File: config.mk
export PLATFORM = asap7
export DESIGN_NAME = ifetch_unit
export DESIGN_NICKNAME = d
export VERILOG_FILES = /design/src/rtl/riscv_pkg.sv /design/src/rtl/ifetch_unit.sv
export SDC_FILE = /design/constraint.sdc
export NUM_CORES = 1
export LEC_CHECK = 0
export BUFFER_PORTS_ARGS = -buffer_cell BUFx2_ASAP7_75t_R
export CAP_MARGIN = 20
export CORE_ASPECT_RATIO = 1.2
export CORE_MARGIN = 2
export CORE_UTILIZATION = 30
export CORNER = BC
export DETAILED_ROUTE_END_ITERATION = 10
export SLEW_MARGIN = 5
export SYNTH_ARGS = -nofsm -noshare
export SYNTH_HDL_FRONTEND = slang
export SYNTH_SLANG_ARGS = --single-unit
File: constraint.sdc
# times in ps, capacitances in fF
create_clock -name clk -period 655 [get_ports clk]
set_clock_uncertainty 5 [all_clocks]
set_input_delay 0 -clock clk [delete_from_list [all_inputs] [get_ports clk]]
set_output_delay 0 -clock clk [all_outputs]
set_load 3 [all_outputs]
File: src/rtl/riscv_pkg.sv
// Shared RISC-V definitions: widths, opcodes, fetch state encoding.
package riscv_pkg;

    localparam int XLEN = 32;

    localparam logic [31:0] NOP_INSTR = 32'h0000_0013;

    localparam logic [6:0] OP_R      = 7'b0110011;
    localparam logic [6:0] OP_IMM    = 7'b0010011;
    localparam logic [6:0] OP_LOAD   = 7'b0000011;
    localparam logic [6:0] OP_STORE  = 7'b0100011;
    localparam logic [6:0] OP_BRANCH = 7'b1100011;
    localparam logic [6:0] OP_JAL    = 7'b1101111;
    localparam logic [6:0] OP_JALR   = 7'b1100111;

    typedef enum logic [2:0] {
        S_IDLE = 3'd0,
        S_REQ  = 3'd1,
        S_WAIT = 3'd2,
        S_HOLD = 3'd3,
        S_ERR  = 3'd4
    } ifetch_state_e;

endpackage

File: src/rtl/ifetch_unit.sv
// Instruction fetch: owns the PC, issues one imem word fetch at a time,
// holds the result for decode and squashes fetches on redirect.
module ifetch_unit
    import riscv_pkg::*;
#(
    parameter int          XLEN     = 32,
    parameter logic [31:0] RESET_PC = 32'h0000_0000
) (
    input  logic            clk,
    input  logic            rst,
    output logic            imem_req,
    output logic [XLEN-1:0] imem_addr,
    input  logic            imem_gnt,
    input  logic            imem_rvalid,
    input  logic [XLEN-1:0] imem_rdata,
    input  logic            redirect_valid,
    input  logic [XLEN-1:0] redirect_target,
    output logic            instr_valid,
    input  logic            instr_ready,
    output logic [31:0]     instr,
    output logic [XLEN-1:0] instr_pc,
    output logic [6:0]      opcode,
    output logic [2:0]      funct3,
    output logic [6:0]      funct7,
    output logic            misalign_err
);

    ifetch_state_e state_q, state_d;

    logic [XLEN-1:0] fetch_pc_q, fetch_pc_d;
    logic [XLEN-1:0] pend_pc_q, pend_pc_d;
    logic [31:0]     instr_q, instr_d;
    logic [XLEN-1:0] instr_pc_q, instr_pc_d;
    logic            instr_valid_q, instr_valid_d;
    logic            misalign_q, misalign_d;
    logic            drop_q, drop_d;

    logic redir;
    logic mis;

    // Redirects are ignored only while idling straight out of reset.
    assign redir = redirect_valid && (state_q != S_IDLE);
    assign mis   = |redirect_target[1:0];

    // State register.
    always_ff @(posedge clk) begin
        if (rst) state_q <= S_IDLE;
        else     state_q <= state_d;
    end

    // Next-state logic; redirect has priority over every handshake.
    always_comb begin
        state_d = state_q;
        unique case (state_q)
            S_IDLE: state_d = S_REQ;
            S_REQ: begin
                if (redir)         state_d = mis ? S_ERR : S_REQ;
                else if (imem_gnt) state_d = S_WAIT;
            end
            S_WAIT: begin
                if (redir) begin
                    if (imem_rvalid) state_d = mis ? S_ERR : S_REQ;
                    else             state_d = S_WAIT;
                end else if (imem_rvalid) begin
                    if (drop_q) state_d = misalign_q ? S_ERR : S_REQ;
                    else        state_d = S_HOLD;
                end
            end
            S_HOLD: begin
                if (redir)
                    state_d = mis ? S_ERR : S_REQ;
                else if (instr_valid_q && instr_ready)
                    state_d = S_REQ;
            end
            S_ERR: begin
                if (redir && !mis) state_d = S_REQ;
            end
            default: state_d = S_IDLE;
        endcase
    end

    // Outputs: request only in S_REQ, suppressed by a same-cycle redirect.
    always_comb begin
        imem_req  = (state_q == S_REQ) && !redir && !rst;
        imem_addr = fetch_pc_q;
    end

    // Datapath register update.
    always_ff @(posedge clk) begin
        if (rst) begin
            fetch_pc_q    <= RESET_PC[XLEN-1:0];
            pend_pc_q     <= '0;
            instr_q       <= NOP_INSTR;
            instr_pc_q    <= '0;
            instr_valid_q <= 1'b0;
            misalign_q    <= 1'b0;
            drop_q        <= 1'b0;
        end else begin
            fetch_pc_q    <= fetch_pc_d;
            pend_pc_q     <= pend_pc_d;
            instr_q       <= instr_d;
            instr_pc_q    <= instr_pc_d;
            instr_valid_q <= instr_valid_d;
            misalign_q    <= misalign_d;
            drop_q        <= drop_d;
        end
    end

    // Datapath next-state; an in-flight fetch at redirect time is dropped.
    always_comb begin
        fetch_pc_d    = fetch_pc_q;
        pend_pc_d     = pend_pc_q;
        instr_d       = instr_q;
        instr_pc_d    = instr_pc_q;
        instr_valid_d = instr_valid_q;
        misalign_d    = misalign_q;
        drop_d        = drop_q;
        if (redir) begin
            fetch_pc_d    = redirect_target;
            instr_valid_d = 1'b0;
            misalign_d    = mis;
            if (state_q == S_WAIT) drop_d = !imem_rvalid;
        end else begin
            unique case (state_q)
                S_REQ: begin
                    if (imem_gnt) begin
                        pend_pc_d  = fetch_pc_q;
                        fetch_pc_d = fetch_pc_q + XLEN'(4);
                    end
                end
                S_WAIT: begin
                    if (imem_rvalid) begin
                        if (drop_q) begin
                            drop_d = 1'b0;
                        end else begin
                            instr_d       = imem_rdata[31:0];
                            instr_pc_d    = pend_pc_q;
                            instr_valid_d = 1'b1;
                        end
                    end
                end
                S_HOLD: begin
                    if (instr_valid_q && instr_ready)
                        instr_valid_d = 1'b0;
                end
                default: ;
            endcase
        end
    end

    assign instr_valid  = instr_valid_q;
    assign instr        = instr_q;
    assign instr_pc     = instr_pc_q;
    assign misalign_err = misalign_q;
    assign opcode       = instr_q[6:0];
    assign funct3       = instr_q[14:12];
    assign funct7       = instr_q[31:25];

endmodule

==> impl_results.md, run 1 <==
- Clock Pin Slew Worst Setup and Hold Paths: 13 ps
- Finished Layout Cells: 1270
- DRT iter0 DRCs: 263
- Peak Freq: between 2000 and 2500 MHz
- First-pass GRT wire length: a little under 4000 um
- DRT Pass-1 Iters: 4
- Share of cells above drive strength 1: 57.9%
- Setup tns final: 0 ps
- CP arrival: 492 ps
- Setup Viol. Count Final: 0
- Post-DP HPWL: between 1500 and 2000 um
- Crit. End Element: flip-flop
- Root buf cell: BUFx4
- Total wire length: 2640 um
- Most frequent cells after synthesis: DFFHQNx1, INVx1, OA211x2
- Synth top area cells: DFFHQNx1, OA211x2, NAND2x1
- Pwr Density: between 7000 and 8000 mW/mm^2
- Leak Pwr: 87.8 nW
- CP Launch Point: state_q[0]$_SDFFE_PP0P_
- Setup repair bufs after CTS: 0
- CTS Buf Count: 17
- Yosys reg bits: about 130
- Core ar.: 302 um^2
- M4 wire len: 270 um
- Sequential power share: 40.3%
- Final hold slack: ~1.2 ps
- GRT Total Usage: under 10%
- DR vias/cell: 6.39
- Routed M2 length: 1010 um
- Mapped cell area: between 90 and 100 um^2
- Combinational fraction of design power: 23.0%
- Critical Path Start Type: flip-flop
- Rel. slew slack: roughly a tenth
- Cts hold-fix bufs: 206
- Nets: 1187
- Max-slew violation count: 0
- Syn Inst Count: 739
- Syn Nets: 809
- Gpl congestion: 0.548
- Slowest stage delay, CP: ~73 ps
- Fillers: between 1500 and 2000
- WL/cell: between 2 and 2.5 um
- Post-synth top flop: DFFHQNx1
- Syn avg cell area: 0.126 um^2
- Largest net degree at the start of global routing: 86
- Sink Count: 134
- Post-cts gate resize count: 0
- Status: finished clean
- Max rail drop VDD: 0.00235 V
- GRT overflow: 0
- Worst-skew pair later-pin latency: 65 ps
- Critical R2R Launch: state_q[0]$_SDFFE_PP0P_
- Total number of vias: 8115
- CP Cell Sequence: NAND3x1, NAND2x1, BUFx3, AND3x2, BUFx3, NAND2x1, OA211x2
- Htree depth: 4
- Placed insts: 993
- HP Start: imem_gnt
- Worst slew pin tran: 287 ps
- IO buf count: approximately 190
- RSZ-0062 raised after global routing: no
- Yosys warns: 1
- Critical path's slowest cell: DFFHQNx1
- Longest Clk Path Bufs: 2
- Die Ht: 23.3 um
- Tcrit/Tclk final: between 60 and 70%
- Top cell type's share of synthesized area: between 40% and 50%
- Critical Path RT: between 700 and 800 ps
- Hold WC Path Type: input port to flip-flop
- Cell taking the most area after synthesis: DFFHQNx1
- Starting Density: 30.8%
- Sw frac: 28.4%
- Worst-path fanout max: 72
- CP Class: flip-flop to flip-flop
- NetSw: 260 uW
- Max_cap viols: 0
- Die Wd: 20.1 um
- CTS tree: built
- Synth unique cells: 31
- Routed wl M3: ~1200 um
- Antenna Violating Nets Remaining: 0
- Num rows: 70
- Ant diodes: 0
- Power Internal: approximately 660 uW
- Ys async rst share: 0%
- Top-count cell post-synth: DFFHQNx1
- Die Area: 468 um^2
- Post-layout minimum cycle time: 443 ps
- Final Hold Vio Count: 0
- # IOs: about 190
- PnR Total Power: around 920 uW
- Vias in the first global route: 7239
- Clock Power Share: 36.8%
- Post-route DRC: 0
- Post-synthesis sequential area ratio: 41.9%
- Post-synthesis to final-layout area growth: 38.0%
per-layer routing:
layer  part of all wire [%]  global-route usage, %  vias up
M6                        0                      0        0
M2                       38                   14.1     4282
M4                       10                   2.85      107
M7                        0                      0        -
M5                      4.2                   1.99        2
M3                       47                   13.0      468
M1                        -                      -     3256
per-stage QoR:
step,utilization (%),cell area [um^2],setup WS [ps]
floorplan,-,93.2,425
global placement,34.9,105,247
detailed placement,34.9,105,244
CTS,41.6,126,244
global route,42.6,129,199
finish,42.6,129,212
sequential cells by signal, indices dropped and copies added (netlist names):
register	flops
imem_addr	32
pend_pc_q	32
instr	32
instr_valid	1
misalign_err	1
drop_q	1
state_q	3
instr_pc	32
final timing paths:
path / endpoint / slack, ps / cells past startpoint
max reg2reg: instr_pc[26]$_SDFFE_PP0P_ / 212 / 7
max: instr_pc[26]$_SDFFE_PP0P_ / 212 / 7
min: state_q[1]$_SDFFE_PP0P_ / 1 / 6
min reg2reg: pend_pc_q[15]$_SDFFE_PP0P_ / 37 / 1
power by group through the flow:
stage,Sequential (mW),Clock [mW],Combinational [mW]
after floorplan,0.372,0,0.134
after global placement,0.378,0,0.170
after detailed placement,0.378,0,0.171
after CTS,0.368,0.341,0.205
after global routing,0.370,0.351,0.220
final,0.369,0.337,0.210
cell type report:
| type | count | area, um^2 | area share (%) |
|---|---|---|---|
| Clock buffer | 24 | 4.58 | 3.56 |
| Timing Repair Buffer | 433 | 31.6 | 24.6 |
| Sequential cell | 134 | 39.1 | 30.4 |
| Clock inverter | 8 | 0.714 | 0.555 |
| Inverter | 115 | 5.04 | 3.92 |
| Multi-Input combinational cell | 416 | 43.5 | 33.8 |
| Tap cell | 140 | 4.08 | 3.17 |
worst max-delay path: cells and delay by family, from the launching register on:
family / cells / cell delay [ps]
AND/OR/NAND/NOR: 4 / 152
flip-flops: 1 / 73
AO/OA/AOI/OAI: 1 / 21
buffers and inverters: 2 / 100
cells by family (layout without fill, tap and decap cells):
group	Yosys count	count (layout)	synth area share (%)
AOI/OAI and AO/OA	187	187	23.3
xor gates and xnor gates	7	7	1.20
buffers and inverters	189	580	11.4
DFF	134	134	41.9
and+or+nand+nor	222	222	22.2
placed cells by master, fill, tap and decap left out, drive strengths merged:
cell,count
BUF,457
AOI211,3
OR3,22
OR5,7
DFFHQN,134
OAI22,3
AO32,10
AO21,25
NOR3,4
NAND3,5
OR4,19
AOI221,2
OA221,1
OAI21,3
AO221,5
AND5,2
OA211,113
NAND2,83
OR2,39
AND3,16
INV,123
XNOR2,7
OA21,12
NOR2,10
AOI21,9
AND2,12
AND4,3
OA31,1
No activity file was read; power rests on OpenSTA's default activity.
==> run 2: changes to the inputs <==
ABC_AREA = 1   (was unset)
clock period = 390 ps   (was 655 ps; I/O delays follow)
==> run 2 against run 1 <==
Setup slack worse by 130 ps. First-iteration DRC count is 42% lower. Worst hold slack worse by 0.11 ps. Die area grew 7.6%. Sequential cell count is the same. Synthesized cell count rose by 15%. Routed wire length is 3.1% higher. Clock power grew 72%. Sequential share of layout area down 2.8 points. Combinational power increased to 4.3 times the previous value. Count of clock-buffer cells in the layout up 4.
==> impl_results.md, run 2 <==
- Status: finished clean (unchanged)
- Antenna Violating Nets Remaining: 0 (unchanged)
- Rel. slew slack: 43.5% (was 10.3%)
- GRT Total Usage: 6.34% (was 6.55%)
- Core ar.: 334 um^2 (was 302 um^2)
- Syn avg cell area: 0.120 um^2 (was 0.126 um^2)
- Leak Pwr: 93.4 nW (was 87.8 nW)
- CP arrival: 354 ps (was 492 ps)
- Placed insts: 1121 (was 993)
- Syn Nets: 917 (was 809)
- Post-layout minimum cycle time: 304 ps (was 443 ps)
- Final Instance Area: 142 um^2 (was 129 um^2)
- Slowest stage delay, CP: 60 ps (was 73 ps)
- Final Hold Vio Count: 0 (unchanged)
- IO buf count: 185 (unchanged)
- Ant diodes: 0 (unchanged)
- Sink Count: 134 (unchanged)
- Terminus of the critical flop-to-flop path: imem_addr[18]$_SDFFE_PP0P_ (was instr_pc[26]$_SDFFE_PP0P_)
- Setup tns final: 0 ps (unchanged)
- Finished Layout Cells: 1445 (was 1270)
- WL/cell: 1.88 um (was 2.07 um)
- Worst reg2reg path depth: 7 (unchanged)
- Max rail drop VDD: 0.00429 V (was 0.00235 V)
- Post-synth top flop: DFFHQNx1 (unchanged)
- Total wire length: 2720 um (was 2640 um)
- Synth top area cells: DFFHQNx1, OA21x2, NAND2x1 (was DFFHQNx1, OA211x2, NAND2x1)
- First-pass GRT wire length: 4110 um (was 3930 um)
- Crit. End Element: flip-flop (unchanged)
- Cell taking the most area after synthesis: DFFHQNx1 (unchanged)
- Largest net degree at the start of global routing: 65 (was 86)
- Critical Path RT: 440 ps (was 704 ps)
- Mapped cell area: 102 um^2 (was 93.2 um^2)
- Share of cells above drive strength 1: 57.4% (was 57.9%)
- Post-route DRC: 0 (unchanged)
- Most frequent cells in the layout: BUFx2, INVx1, OA21x2, DFFHQNx1, NAND2x1 (was BUFx2, DFFHQNx1, INVx1, OA211x2, NAND2x1)
- Longest Clk Path Bufs: 2 (unchanged)
- Critical path's slowest cell: NAND2x2 (was DFFHQNx1)
- Placed cell area: 115 um^2 (was 105 um^2)
- Vias in the first global route: 7798 (was 7239)
- Die Ht: 24.2 um (was 23.3 um)
- Post-synthesis to final-layout area growth: 39.0% (was 38.0%)
- DRT Pass-1 Iters: 4 (unchanged)
- Setup Viol. Count Final: 0 (unchanged)
- Max_cap viols: 0 (unchanged)
- CP Cell Sequence: NAND2x1, OAI21x1, NAND2x2, INVx2, OR4x1, AOI21x1, BUFx2 (was NAND3x1, NAND2x1, BUFx3, AND3x2, BUFx3, NAND2x1, OA211x2)
- Final hold slack: 1.14 ps (was 1.25 ps)
- Critical Path Start Type: flip-flop (unchanged)
- Worst-path fanout max: 23 (was 72)
- Synth unique cells: 27 (was 31)
- DR vias/cell: 5.87 (was 6.39)
- Most frequent cells after synthesis: INVx1, OA21x2, DFFHQNx1 (was DFFHQNx1, INVx1, OA211x2)
- Worst-skew pair later-pin latency: 64 ps (was 65 ps)
- Starting Density: 30.5% (was 30.8%)
- Htree depth: 4 (unchanged)
- Max-slew violation count: 0 (unchanged)
- Total number of vias: 8477 (was 8115)
- RSZ-0062 raised after global routing: no (unchanged)
- Post-DP HPWL: 1950 um (was 1800 um)
- Yosys reg bits: 134 (unchanged)
- CTS tree: built (unchanged)
- Die Area: 504 um^2 (was 468 um^2)
- Gpl congestion: 0.575 (was 0.548)
- Worst slew pin tran: 181 ps (was 287 ps)
- GRT overflow: 0 (unchanged)
- Nets: 1354 (was 1187)
- Root buf cell: BUFx4 (unchanged)
- Top cell type's share of synthesized area: 38.4% (was 41.9%)
- Peak Freq: 3290 MHz (was 2260 MHz)
- CP Launch Point: state_q[1]$_SDFFE_PP0P_ (was state_q[0]$_SDFFE_PP0P_)
- Critical R2R Launch: state_q[1]$_SDFFE_PP0P_ (was state_q[0]$_SDFFE_PP0P_)
- Post-synthesis sequential area ratio: 38.4% (was 41.9%)
- Tcrit/Tclk final: 77.9% (was 67.6%)
- Yosys warns: 1 (unchanged)
- Num rows: 74 (was 70)
- Worst setup path endpoint: imem_addr[18]$_SDFFE_PP0P_ (was instr_pc[26]$_SDFFE_PP0P_)
- Hold WC Path Type: input port to flip-flop (unchanged)
- CTS Buf Count: 17 (unchanged)
- Die Wd: 20.8 um (was 20.1 um)
- Syn Inst Count: 847 (was 739)
- Pwr Density: 15700 mW/mm^2 (was 7120 mW/mm^2)
- Commonest non-fill, non-tap cell in the layout: BUFx2 (unchanged)
- # IOs: 186 (unchanged)
- Ys async rst share: 0% (unchanged)
- Clock Pin Slew Worst Setup and Hold Paths: 13 ps (about the same)
- CP Class: flip-flop to flip-flop (unchanged)
- Top-count cell post-synth: INVx1 (was DFFHQNx1)
- R2r setup slk: 86 ps (was 212 ps)
- DRT iter0 DRCs: 152 (was 263)
==> run 2: changes by cell type after synthesis, sizes merged, moves of 18 or more <==
cell and change:
AOI21 +28, INV +36, NAND2 +25, NOR2 +47, OA21 +131, OA211 -72, OAI21 +23, OR2 -37
OR3 -22, OR4 -18
==> run 2: cell type report <==
type,count,area [um^2]
Clock buffer,28,5.16
Multi-Input combinational cell,497,50.7
Sequential cell,134,39.1
Clock inverter,4,0.292
Tap cell,148,4.32
Fill cell,1725,193
Timing Repair Buffer,483,35.4
Inverter,151,6.72
==> run 2: how the worst min path moves through the flow <==
stage,startpoint,endpoint,slack [ps],cells past startpoint
global placement,redirect_target[2],imem_addr[2]$_SDFFE_PP0P_,14,3
global route,imem_rvalid,drop_q$_SDFFE_PP0P_,0.2,7
finish,redirect_target[3],imem_addr[3]$_SDFFE_PP0P_,1,7
detailed placement,redirect_target[2],imem_addr[2]$_SDFFE_PP0P_,13,3
CTS,redirect_target[23],imem_addr[23]$_SDFFE_PP0P_,-38,4
floorplan,redirect_target[2],imem_addr[2]$_SDFFE_PP0P_,-0.8,2
==> run 2: power breakdown <==
group          internal, mW  switching (mW)  total, mW
Combinational         0.432           0.469      0.901
Sequential            0.675          0.0728      0.748
Clock                 0.361           0.216      0.578
Total                  1.47           0.758       2.23
==> run 2: logic make-up (layout without fill, tap and decap cells) <==
kind of cell | count (synthesis) | in the layout | synth area share (%)
xor+xnor | 4 | 4 | 0.630
flops | 134 | 134 | 38.4
simple gates | 212 | 212 | 19.6
buf+inv | 216 | 666 | 11.9
compound gates | 281 | 281 | 29.5
==> run 2: worst max-delay path, delay by kind of cell (launching register included) <==
kind            cells  cell delay (ps)
buf+inv             2               70
simple gates        3              116
compound gates      2               49
flops               1               46
==> run 2: layer usage <==
layer / global-route usage, % / routed length [um] / vias up / part of all wire (%)
M4: 2.40 / 226 / 85 / 8.3
M2: 14.3 / 1150 / 4460 / 42
M7: 0 / 0 / - / 0
M1: - / - / 3562 / -
M5: 1.84 / 98 / 0 / 3.6
M6: 0 / 0 / 0 / 0
M3: 12.4 / 1240 / 370 / 46
==> run 2: per-stage QoR <==
stage / total power, mW / worst slack, ps / utilization (%)
after floorplan: 1.38 / 191 / -
after CTS: 2.19 / 84.6 / 41.0
after global routing: 2.30 / 72.5 / 42.3
after global placement: 1.51 / 102 / 34.3
after detailed placement: 1.51 / 99.6 / 34.3
final: 2.23 / 86.3 / 42.3
==> run 2: what timing repair did <==
item                      4_1_cts  5_1_grt
setup buffers                   0        0
hold buffers                  231       61
resized for setup               0        0
hold endpoints to repair       71       34
==> run 3: changes to the inputs <==
clock period = 280 ps   (was 390 ps; I/O delays follow)
==> run 3 against run 2 <==
Cell count is 1.2% higher. Final area is 1.8% higher. Setup slack worse by 73 ps. Via count increased by 0.94%. Sequential share of layout area shrank 0.50 points. Core utilization grew 0.78 points.
==> impl_results.md, run 3 (synthesis gave the netlist of run 2 again) <==
- Status: finished clean (unchanged)
- Terminus of the critical flop-to-flop path: instr[1]$_SDFFE_PP1P_ (was imem_addr[18]$_SDFFE_PP0P_)
- Routed M2 length: 1160 um (was 1150 um)
- Die Area: 504 um^2 (unchanged)
- Max_cap viols: 0 (unchanged)
- Min-Delay Endpoint: imem_addr[4]$_SDFFE_PP0P_ (was imem_addr[3]$_SDFFE_PP0P_)
- Core ar.: 334 um^2 (unchanged)
- Num rows: 74 (unchanged)
- DRT iter0 DRCs: 101 (was 152)
- Total number of vias: 8557 (was 8477)
- Worst-skew pair later-pin latency: 63 ps (was 64 ps)
- Antenna Violating Nets Remaining: 0 (unchanged)
- Leak Pwr: 96.9 nW (was 93.4 nW)
- WL/cell: 1.88 um (about the same)
- Final Hold Vio Count: 0 (unchanged)
- Die Wd: 20.8 um (unchanged)
- Total wire length: 2750 um (was 2720 um)
- Post-DP HPWL: 1990 um (was 1950 um)
- Largest net degree at the start of global routing: 65 (unchanged)
- Critical R2R Launch: state_q[1]$_SDFFE_PP0P_ (unchanged)
- DRT Pass-1 Iters: 4 (unchanged)
- Nets: 1371 (was 1354)
- HP Start: redirect_target[4] (was redirect_target[3])
- Post-layout minimum cycle time: 267 ps (was 304 ps)
- Setup tns final: 0 ps (unchanged)
- Crit. End Element: flip-flop (unchanged)
- Root buf cell: BUFx4 (unchanged)
- Place WS: 43.4 ps (was 99.6 ps)
- Die Ht: 24.2 um (unchanged)
- GRT Total Usage: 6.52% (was 6.34%)
- Most frequent cells in the layout: BUFx2, INVx1, OA21x2, DFFHQNx1, NAND2x1 (unchanged)
- Worst reg2reg path depth: 12 (was 7)
- Setup Viol. Count Final: 0 (unchanged)
- Hold path cells: 7 (unchanged)
- Worst slew pin tran: 120 ps (was 181 ps)
- Hold WC Path Type: input port to flip-flop (unchanged)
- Ant diodes: 0 (unchanged)
- GRT overflow: 0 (unchanged)
- Setup ws final: 13.3 ps (was 86.3 ps)
- Commonest non-fill, non-tap cell in the layout: BUFx2 (unchanged)
- Post-synthesis to final-layout area growth: 41.6% (was 39.0%)
- Starting Density: 30.5% (unchanged)
- CTS tree: built (unchanged)
- CP Class: flip-flop to flip-flop (unchanged)
- Critical Path RT: 331 ps (was 440 ps)
- Critical Path Start Type: flip-flop (unchanged)
- Peak Freq: 3750 MHz (was 3290 MHz)
- Clock Pin Slew Worst Setup and Hold Paths: 13 ps (about the same)
- Post-route DRC: 0 (unchanged)
- M4 wire len: 222 um (was 226 um)
- DR vias/cell: 5.85 (was 5.87)
- PnR Total Power: 3.23 mW (was 2.23 mW)
- CP Launch Point: state_q[1]$_SDFFE_PP0P_ (unchanged)
- IO buf count: 185 (unchanged)
- Finished Layout Cells: 1462 (was 1445)
- Longest Clk Path Bufs: 2 (unchanged)
- Vias in the first global route: 7942 (was 7798)
- Gpl congestion: 0.562 (was 0.575)
- Placed insts: 1130 (was 1121)
- Max rail drop VDD: 0.00660 V (was 0.00429 V)
- Rel. slew slack: 62.5% (was 43.5%)
- Sink Count: 134 (unchanged)
- Post-cts gate resize count: 0 (unchanged)
- Tcrit/Tclk final: 95.2% (was 77.9%)
- Fillers: 1826 (was 1725)
- Share of cells above drive strength 1: 58.0% (was 57.4%)
- Placed cell area: 116 um^2 (was 115 um^2)
- Max-slew violation count: 0 (unchanged)
- Final Instance Area: 144 um^2 (was 142 um^2)
- CTS Buf Count: 17 (unchanged)
- Htree depth: 4 (unchanged)
- RSZ-0062 raised after global routing: no (unchanged)
- Routed wl M3: 1280 um (was 1240 um)
- # IOs: 186 (unchanged)
- First-pass GRT wire length: 4180 um (was 4110 um)
- Pwr Density: 22400 mW/mm^2 (was 15700 mW/mm^2)
- R2r setup slk: 13 ps (was 86 ps)
- Worst-path fanout max: 29 (was 23)
- CP arrival: 318 ps (was 354 ps)
## run 3: changes by cell type in the layout (fill, tap and decap cells not counted), sizes merged
cell / before / now
INV: 155 / 153
BUF: 511 / 530
## run 3: critical path: stages, from the launching register on
cell and delay (ps):
DFFHQNx1 47, INVx2 12, AND3x4 24, NAND2x2 8, BUFx2 16, NOR2x2 11, NAND2x2 15, INVx2 17
BUFx6f 22, AO21x1 23, BUFx2 13, AO21x1 15, BUFx2 13
## run 3: layer usage
| layer | GRT usage [%] | vias up | part of all wire, % |
|---|---|---|---|
| M7 | 0 | - | 0 |
| M6 | 0 | 0 | 0 |
| M5 | 1.83 | 0 | 3.2 |
| M4 | 2.70 | 86 | 8.1 |
| M3 | 12.8 | 366 | 47 |
| M2 | 14.4 | 4509 | 42 |
| M1 | - | 3596 | - |
## run 3: layout make-up
class / instances / area, um^2 / share of cell area, %
Sequential cell: 134 / 39.1 / 27.1
Tap cell: 148 / 4.32 / 2.99
Clock inverter: 2 / 0.146 / 0.101
Clock buffer: 30 / 5.98 / 4.14
Timing Repair Buffer: 500 / 37.3 / 25.9
Multi-Input combinational cell: 497 / 50.7 / 35.1
Inverter: 151 / 6.72 / 4.66
## run 3: worst max-delay path by stage
stage / end
floorplan: imem_addr[11]$_SDFFE_PP0P_
finish: instr[1]$_SDFFE_PP1P_
CTS: imem_addr[25]$_SDFFE_PP0P_
detailed placement: imem_addr[12]$_SDFFE_PP0P_
global route: instr[0]$_SDFFE_PP1P_
global placement: imem_addr[12]$_SDFFE_PP0P_
## run 3: where the power goes
group | leakage [nW] | switching [mW] | internal [mW]
logic | 69.2 | 0.664 | 0.625
clock network | 5.75 | 0.299 | 0.594
registers | 21.9 | 0.101 | 0.941
## run 3: what timing repair did
action / 4_1_cts / 5_1_grt
setup endpoints to repair: 0 / 5
setup buffers: 0 / 3
endpoints found under the hold margin: 80 / 39
hold buffers: 237 / 60
## run 3: stage by stage
stage / util [%] / hold WS, ps
global route: 43.1 / 0.101
detailed placement: 34.7 / 13.4
finish: 43.1 / 4.00
CTS: 41.7 / -40.2
global placement: 34.7 / 13.4
floorplan: - / -0.764
